`src/rtl/short_preamble_gen.sv`:
```
// Streams NUM_REP x 16-sample 802.11 short training field from the STF ROM; edge window optional via PREAMBLE_WINDOW_EN.
// Latency: first sample valid the cycle after an accepted start, then one sample per handshake.
// Backpressure: out_ready low freezes the output sample, out_last and idx; no drop or duplicate.
module short_preamble_gen #(
    parameter int NUM_REP  = 10,
    parameter int IDX_W    = 8,
    parameter int SAMPLE_W = 16
) (
    input  logic                clock,
    input  logic                reset,
    input  logic                start,
    output logic [3:0]          rom_addr,
    input  logic [SAMPLE_W-1:0] rom_i,
    input  logic [SAMPLE_W-1:0] rom_q,
    output logic [SAMPLE_W-1:0] out_i,
    output logic [SAMPLE_W-1:0] out_q,
    output logic                out_valid,
    input  logic                out_ready,
    output logic                out_last,
    output logic                busy,
    output logic                done
);

    localparam logic [IDX_W-1:0] LAST_IDX = IDX_W'(16 * NUM_REP - 1);

    typedef enum logic {IDLE, RUN} state_t;

    state_t           state;
    logic [IDX_W-1:0] idx;
    logic [SAMPLE_W-1:0] ld_i;
    logic [SAMPLE_W-1:0] ld_q;

    assign rom_addr = idx[3:0];

`ifdef PREAMBLE_WINDOW_EN
    // Index 0 is loaded from IDLE; the final index is loaded when idx reaches it in RUN.
    logic edge_smp;
    assign edge_smp = (state == IDLE) || (idx == LAST_IDX);

    always_comb begin
        ld_i = rom_i;
        ld_q = rom_q;
        if (edge_smp) begin
            ld_i = {rom_i[SAMPLE_W-1], rom_i[SAMPLE_W-1:1]};
            ld_q = {rom_q[SAMPLE_W-1], rom_q[SAMPLE_W-1:1]};
        end
    end
`else
    assign ld_i = rom_i;
    assign ld_q = rom_q;
`endif

    always_ff @(posedge clock) begin
        if (reset) begin
            state     <= IDLE;
            idx       <= '0;
            out_i     <= '0;
            out_q     <= '0;
            out_valid <= 1'b0;
            out_last  <= 1'b0;
            busy      <= 1'b0;
            done      <= 1'b0;
        end else begin
            done <= 1'b0;
            case (state)
                IDLE: begin
                    // done still high means the burst just ended: a start here is dropped.
                    if (start && !done) begin
                        out_i     <= ld_i;
                        out_q     <= ld_q;
                        out_valid <= 1'b1;
                        out_last  <= 1'b0;
                        busy      <= 1'b1;
                        idx       <= IDX_W'(1);
                        state     <= RUN;
                    end
                end
                RUN: begin
                    if (out_valid && out_ready) begin
                        if (out_last) begin
                            out_valid <= 1'b0;
                            out_last  <= 1'b0;
                            busy      <= 1'b0;
                            done      <= 1'b1;
                            idx       <= '0;
                            state     <= IDLE;
                        end else begin
                            out_i    <= ld_i;
                            out_q    <= ld_q;
                            out_last <= (idx == LAST_IDX);
                            idx      <= idx + IDX_W'(1);
                        end
                    end
                end
                default: state <= IDLE;
            endcase
        end
    end

endmodule

```
`config.mk`:
```
export PLATFORM = ihp-sg13g2
export DESIGN_NAME = short_preamble_gen
export DESIGN_NICKNAME = d
export VERILOG_FILES = /design/src/rtl/short_preamble_gen.sv
export SDC_FILE = /design/constraint.sdc
export NUM_CORES = 1
export LEC_CHECK = 0
export ABC_AREA = 1
export BUFFER_PORTS_ARGS = -buffer_cell sg13g2_buf_4
export CORE_UTILIZATION = 23
export CTS_CLUSTER_SIZE = 8
export DETAILED_ROUTE_END_ITERATION = 16
export GPL_ROUTABILITY_DRIVEN = 0
export GPL_TIMING_DRIVEN = 1
export PLACE_DENSITY_LB_ADDON = 0.05
export SYNTH_ARGS = -nofsm -noshare
export SYNTH_HDL_FRONTEND = slang
export SYNTH_SLANG_ARGS = --single-unit
```
`constraint.sdc`:
```
create_clock -name clock -period 1.27 [get_ports clock]
set_input_delay 0.254 -clock clock [delete_from_list [all_inputs] [get_ports clock]]
set_output_delay 0.254 -clock clock [all_outputs]
set_load 0.01 [all_outputs]
```
==> impl_metrics.ini, run 1 <==
[critical_path]
crit_chain = inv_4, nand3b_1, nand2_2, nand2_2, buf_4, buf_2, o21ai_1, a21oi_1
required_ps = 1390
r2r-start = state
r2r_cells = 8
rr_endpoint = out_q[15]
slowest_delay_ps = 220
path_class = reg -> reg
cp_max_fo = 8
cp_slowest_cell = dfrbpq_1
crit_path_end_kind = flip-flop
r2r_setup_slack_ps = 250
startpoint_type = flip-flop
crit_start = state
cp.arrival_ps = 1140
crit_path_frequent_cell = nand2_2

[sta]
drv_fanout = 0
finalCritPeriodShare = 0.803
slew_viol_final = 0
fin_skew_ps = 4.69
setup_tns_ps = 0
hold_violations = 0
slew_headroom = 0.926
max_freq_mhz = 981
fin_crit_ps = 1020
setup_viol = 0
rsz0062_at_grt = no
worstMarginPinSlew_ps = 185

[cts]
root_buffer = buf_4
numClockSinks = 44
cts-htree-levels = 3
cts.repair.resized = 0
cts_tree = built
cts_hold_buf = 0
postCtsSetupBuffers = 0
clkTransAtPathRegs_ps = 50
cts_max_path_buffers = 2
cts_buffers = 9
clock_latency_ps = 230

[drt]
num_vias = 1658
wl_metal4_um = 15
drt-metal2-wl_mm = 3.79
drt_iter0_drc = 42
highest_layer = Metal4
wl_metal3_mm = 3.56
wl_per_cell_um = 20.7
wl_mm = 7.36
ant_nets = 0
drcViolationCount = 0
drt-pass1-iter-count = 4
vias_per_cell = 4.67

[synthesis]
synth_area_sq_um = 3620
synth_top_flop_cell = dfrbpq_1
synthTopCellsByArea = dfrbpq_1 60%, a21oi_1 9.3%, o21ai_1 8.8%
ys_warn_count = 1
synth_top_area_share = 0.596
seq_area_frac_synth = 0.596
yosysMostFrequentCell = dfrbpq_1
synth_common_cells = 44 x dfrbpq_1, 43 x inv_1, 37 x a21oi_1
ys_ff_latch = 44
synth.distinct_cells = 21
synth_cells = 219
yosysTopAreaCell = dfrbpq_1
avgSynthCellArea_sq_um = 16.5

[die]
dieHeight_um = 160
design.core.area_sq_um = 15100
num_rows = 32
ioPinCount = 76
die_w_um = 160
start_util = 0.240
tapCellCount = 0
die_area_sq_um = 25700

[worst_hold_path]
hold_depth = 2
hp-start = reset
hold_path_end = idx[0]
hp-class = in -> reg

[power_and_ir_drop]
ir_drop_mv = 6.82
p_per_area_nw_per_um2 = 569
leakage_nw = 645

[global_route]
grt_max_degree = 9
track_usage = 0.0420
antenna_found_initial = 0
grt_pass1_vias = 1812
grt_pass1_wl_mm = 11.6
grt-ovfl-total = 0

[cells_and_area]
stdcell_area_sq_um = 5170
drive_above_1_share = 0.270
fillerInstances = 1014
diodes = 0
fin_nets = 389
fin_cells = 355
syn2layout_area_growth_pct = 43.0

[flow_run]
drv_cap = 0

[status]
status = finished, final reports clean

[placed_design]
dpl.hpwl_mm = 5.98
port_buffers = 75
postPlaceCellArea_sq_um = 5020
place_inst = 342
cell type report:
cell class | count | area, sq um | share of cell area
Inverter | 44 | 245 | 0.0474
Timing Repair Buffer | 95 | 1280 | 0.247
Multi-Input combinational cell | 115 | 1020 | 0.198
Clock inverter | 4 | 21.8 | 0.00421
Sequential cell | 44 | 2160 | 0.417
Tie cell | 44 | 319 | 0.0618
Clock buffer | 9 | 131 | 0.0253
cells by family after synthesis:
logic type	count (synthesis)	share of synthesized area
buffers and inverters	59	0.119
other	1	0.00201
AND/OR/NAND/NOR	43	0.102
AO/OA/AOI/OAI	72	0.181
flip-flops	44	0.596
placed cells by master (no fill, tap or decap), drive strengths merged:
cell type  netlist  routed
nor4             1       1
inv             44      48
and2             1       1
nand3b           1       1
nor2b            2       2
tiehi            1      44
dfrbpq          44      44
a21oi           37      37
and3             1       1
nor2            10      10
nand2           13      13
o21ai           35      35
nand2b           1       1
nor3             8       8
nand3            3       3
buf             15     104
nand4            2       2
critical path: cells and delay by family, from the launching register on:
| family | cells | cell delay (ps) |
|---|---|---|
| buffers and inverters | 3 | 270 |
| AND/OR/NAND/NOR | 3 | 270 |
| flip-flops | 1 | 220 |
| AO/OA/AOI/OAI | 2 | 140 |
metrics by stage:
step	setup WS (ps)	utilization	power (mW)	hold slack (ps)
2_1_floorplan	334	-	2.18	287
3_3_place_gp	172	0.332	2.39	278
3_5_place_dp	141	0.332	2.39	282
4_1_cts	219	0.342	3.00	162
5_1_grt	110	0.342	3.09	147
6_report	250	0.342	2.94	174
flip-flops by register name, indices dropped and copies added (netlist names):
name and count:
out_last 1, out_i 16, busy 1, done 1
state 1, idx 8, out_q 16
how the worst max path moves through the flow:
stage,to,slack (ps),cells after the start
after global routing,out_q[7],110,8
after detailed placement,out_q[15],140,8
after floorplan,out_i[10],330,7
after global placement,out_i[10],170,8
after CTS,out_q[15],220,8
final,out_q[15],250,8
routing by layer:
layer   up-vias  global-route usage
Metal2      688              0.0968
Metal4        0                   0
Metal5        -                   0
Metal3        4              0.0737
Metal1      966                   -
power breakdown:
part	switching, mW	internal, mW
sequential	0.0334	1.98
combinational	0.157	0.187
clock	0.319	0.270
Power figures use the tool's default switching activity.
==> run 2, diff against run 1 <==
Clock period 1.27 ns to 0.9 ns, I/O delays scaled along.
==> run 2 against run 1 <==
The flow now finishes with violations (setup timing). Clock skew rose by 0.63 ps. Hold slack got worse by 72 ps. Routed wire length rose by 6.0%. Die area did not move. Critical path type unchanged. Critical endpoint is now out_i[4].
==> impl_metrics.ini, run 2 (same netlist as run 1, synthesis figures left out) <==
[sta]
fin_skew_ps = 5.32
rsz0062_at_grt = yes
max_freq_mhz = 1030
setup_viol = 35
hold_violations = 0
fin_hold_ws_ps = 102
finalCritPeriodShare = 1.08
drv_fanout = 0
worstMarginPinSlew_ps = 137
slew_viol_final = 0
fin_crit_ps = 975
slew_headroom = 0.945
fin_ws_ps = -74.9

[critical_path]
crit_chain = inv_4, nand3b_1, nand2_2, nand2_2, buf_8, buf_4, o21ai_1, a21oi_1
required_ps = 1020
r2r_setup_slack_ps = -70
slowest_delay_ps = 210
crit_path_frequent_cell = nand2_2
cp_slowest_cell = dfrbpq_2
cp_max_fo = 8
path_class = reg -> reg
startpoint_type = flip-flop
cp.arrival_ps = 1090
crit_path_end_kind = flip-flop

[cts]
cts_hold_buf = 0
clock_latency_ps = 230
cts_tree = built
root_buffer = buf_4
cts_buffers = 9
cts-htree-levels = 3
numClockSinks = 44
cts_max_path_buffers = 2
clkTransAtPathRegs_ps = 50

[status]
violations = setup timing
status = finished with violations

[cells_and_area]
fillerInstances = 1000
diodes = 0
fin_nets = 423
syn2layout_area_growth_pct = 59.5
drive_above_1_share = 0.319
stdcell_area_sq_um = 5770
final_cell_mix = 88 x buf_4, 45 x inv_1, 44 x tiehi
reg_top3 = out_i: 16 flops, out_q: 16 flops, idx: 8 flops
seq_area_sq_um = 2160
multi_input_area_sq_um = 1080
layout_commonest_cell = buf_4

[placed_design]
postPlaceCellArea_sq_um = 5270
dpl.hpwl_mm = 6.12
port_buffers = 75

[global_route]
track_usage = 0.0442
grt-ovfl-total = 0
antenna_found_initial = 0
metal3_usage = 0.0752
gr-usage-metal2 = 0.105
grtUsagemetal4 = 0
grt-busiest-layer = Metal2
grt_pass1_wl_mm = 12.5
grt_max_degree = 9
grt_pass1_vias = 2014

[flow_run]
drv_cap = 0

[drt]
ant_nets = 0
drcViolationCount = 0
num_vias = 1779
drt-pass1-iter-count = 4
wl_mm = 7.79
wl_per_cell_um = 19.9
vias_per_cell = 4.54
drt_iter0_drc = 54

[die]
ioPinCount = 76
num_rows = 32
die_area_sq_um = 25700
die_w_um = 160
design.core.area_sq_um = 15100
tapCellCount = 0
start_util = 0.240
dieHeight_um = 160

[power_and_ir_drop]
leakage_nw = 616
ir_drop_mv = 15.7
total_power_mw = 4.35
p_per_area_nw_per_um2 = 754

[worst_hold_path]
hp-class = in -> reg
run 2: cell count changes in the layout (fill, tap and decap cells not counted), moves of 2 or more:
cell     previous run  this run
nor3_1              8         4
inv_1              47        45
buf_1              11        33
nor2_1             10         8
buf_2               6         8
buf_16              0         3
a21oi_2             0         4
buf_8               1         9
nor3_2              0         4
a21oi_1            37        33
nor2_2              0         2
buf_4              86        88
inv_2               0         2
run 2: final timing paths:
path            start  endpoint  cells after the start
max             state  out_i[4]                      8
max reg2reg     state  out_i[4]                      8
min             reset      busy                      2
min reg2reg  out_q[3]  out_q[3]                      2
run 2: power by group:
group / total [mW] / internal [mW] / switching [mW]
logic: 0.626 / 0.363 / 0.262
clock network: 0.893 / 0.419 / 0.474
registers: 2.83 / 2.79 / 0.0423
run 2: final cells by class:
type                    count  area share
clock buffers              12      0.0264
clock inverters             4     0.00377
inverters                  44      0.0431
multi-input cells         115       0.188
flip-flops and latches     44       0.374
tie cells                  44      0.0554
repair buffers            129       0.310
run 2: through the flow:
stage,setup TNS [ps],setup slack (ps),util,cells
4_1_cts,-2550,-88.0,0.367,385
2_1_floorplan,0,3.24,-,262
3_5_place_dp,-3600,-130,0.349,360
3_3_place_gp,-2370,-95.0,0.349,360
6_report,-1840,-74.9,0.382,392
5_1_grt,-5900,-183,0.382,392
run 2: timing repair:
action                                  4_1_cts  5_1_grt
pin swaps                                     3        9
setup buffers                                10        9
endpoints found under the setup margin       41       46
resized for setup                             9       20
run 2: critical path, delay by kind of cell (launching register included):
family,cells,cell delay [ps]
compound gates,2,140
buf+inv,3,230
flops,1,210
simple gates,3,280
run 2: metal layers:
metal / routed length [um] / share of wire / vias to the layer above
Metal5: 0 / 0 / -
Metal1: - / - / 1035
Metal2: 4270 / 0.55 / 738
Metal3: 3480 / 0.45 / 6
Metal4: 47 / 0.0060 / 0
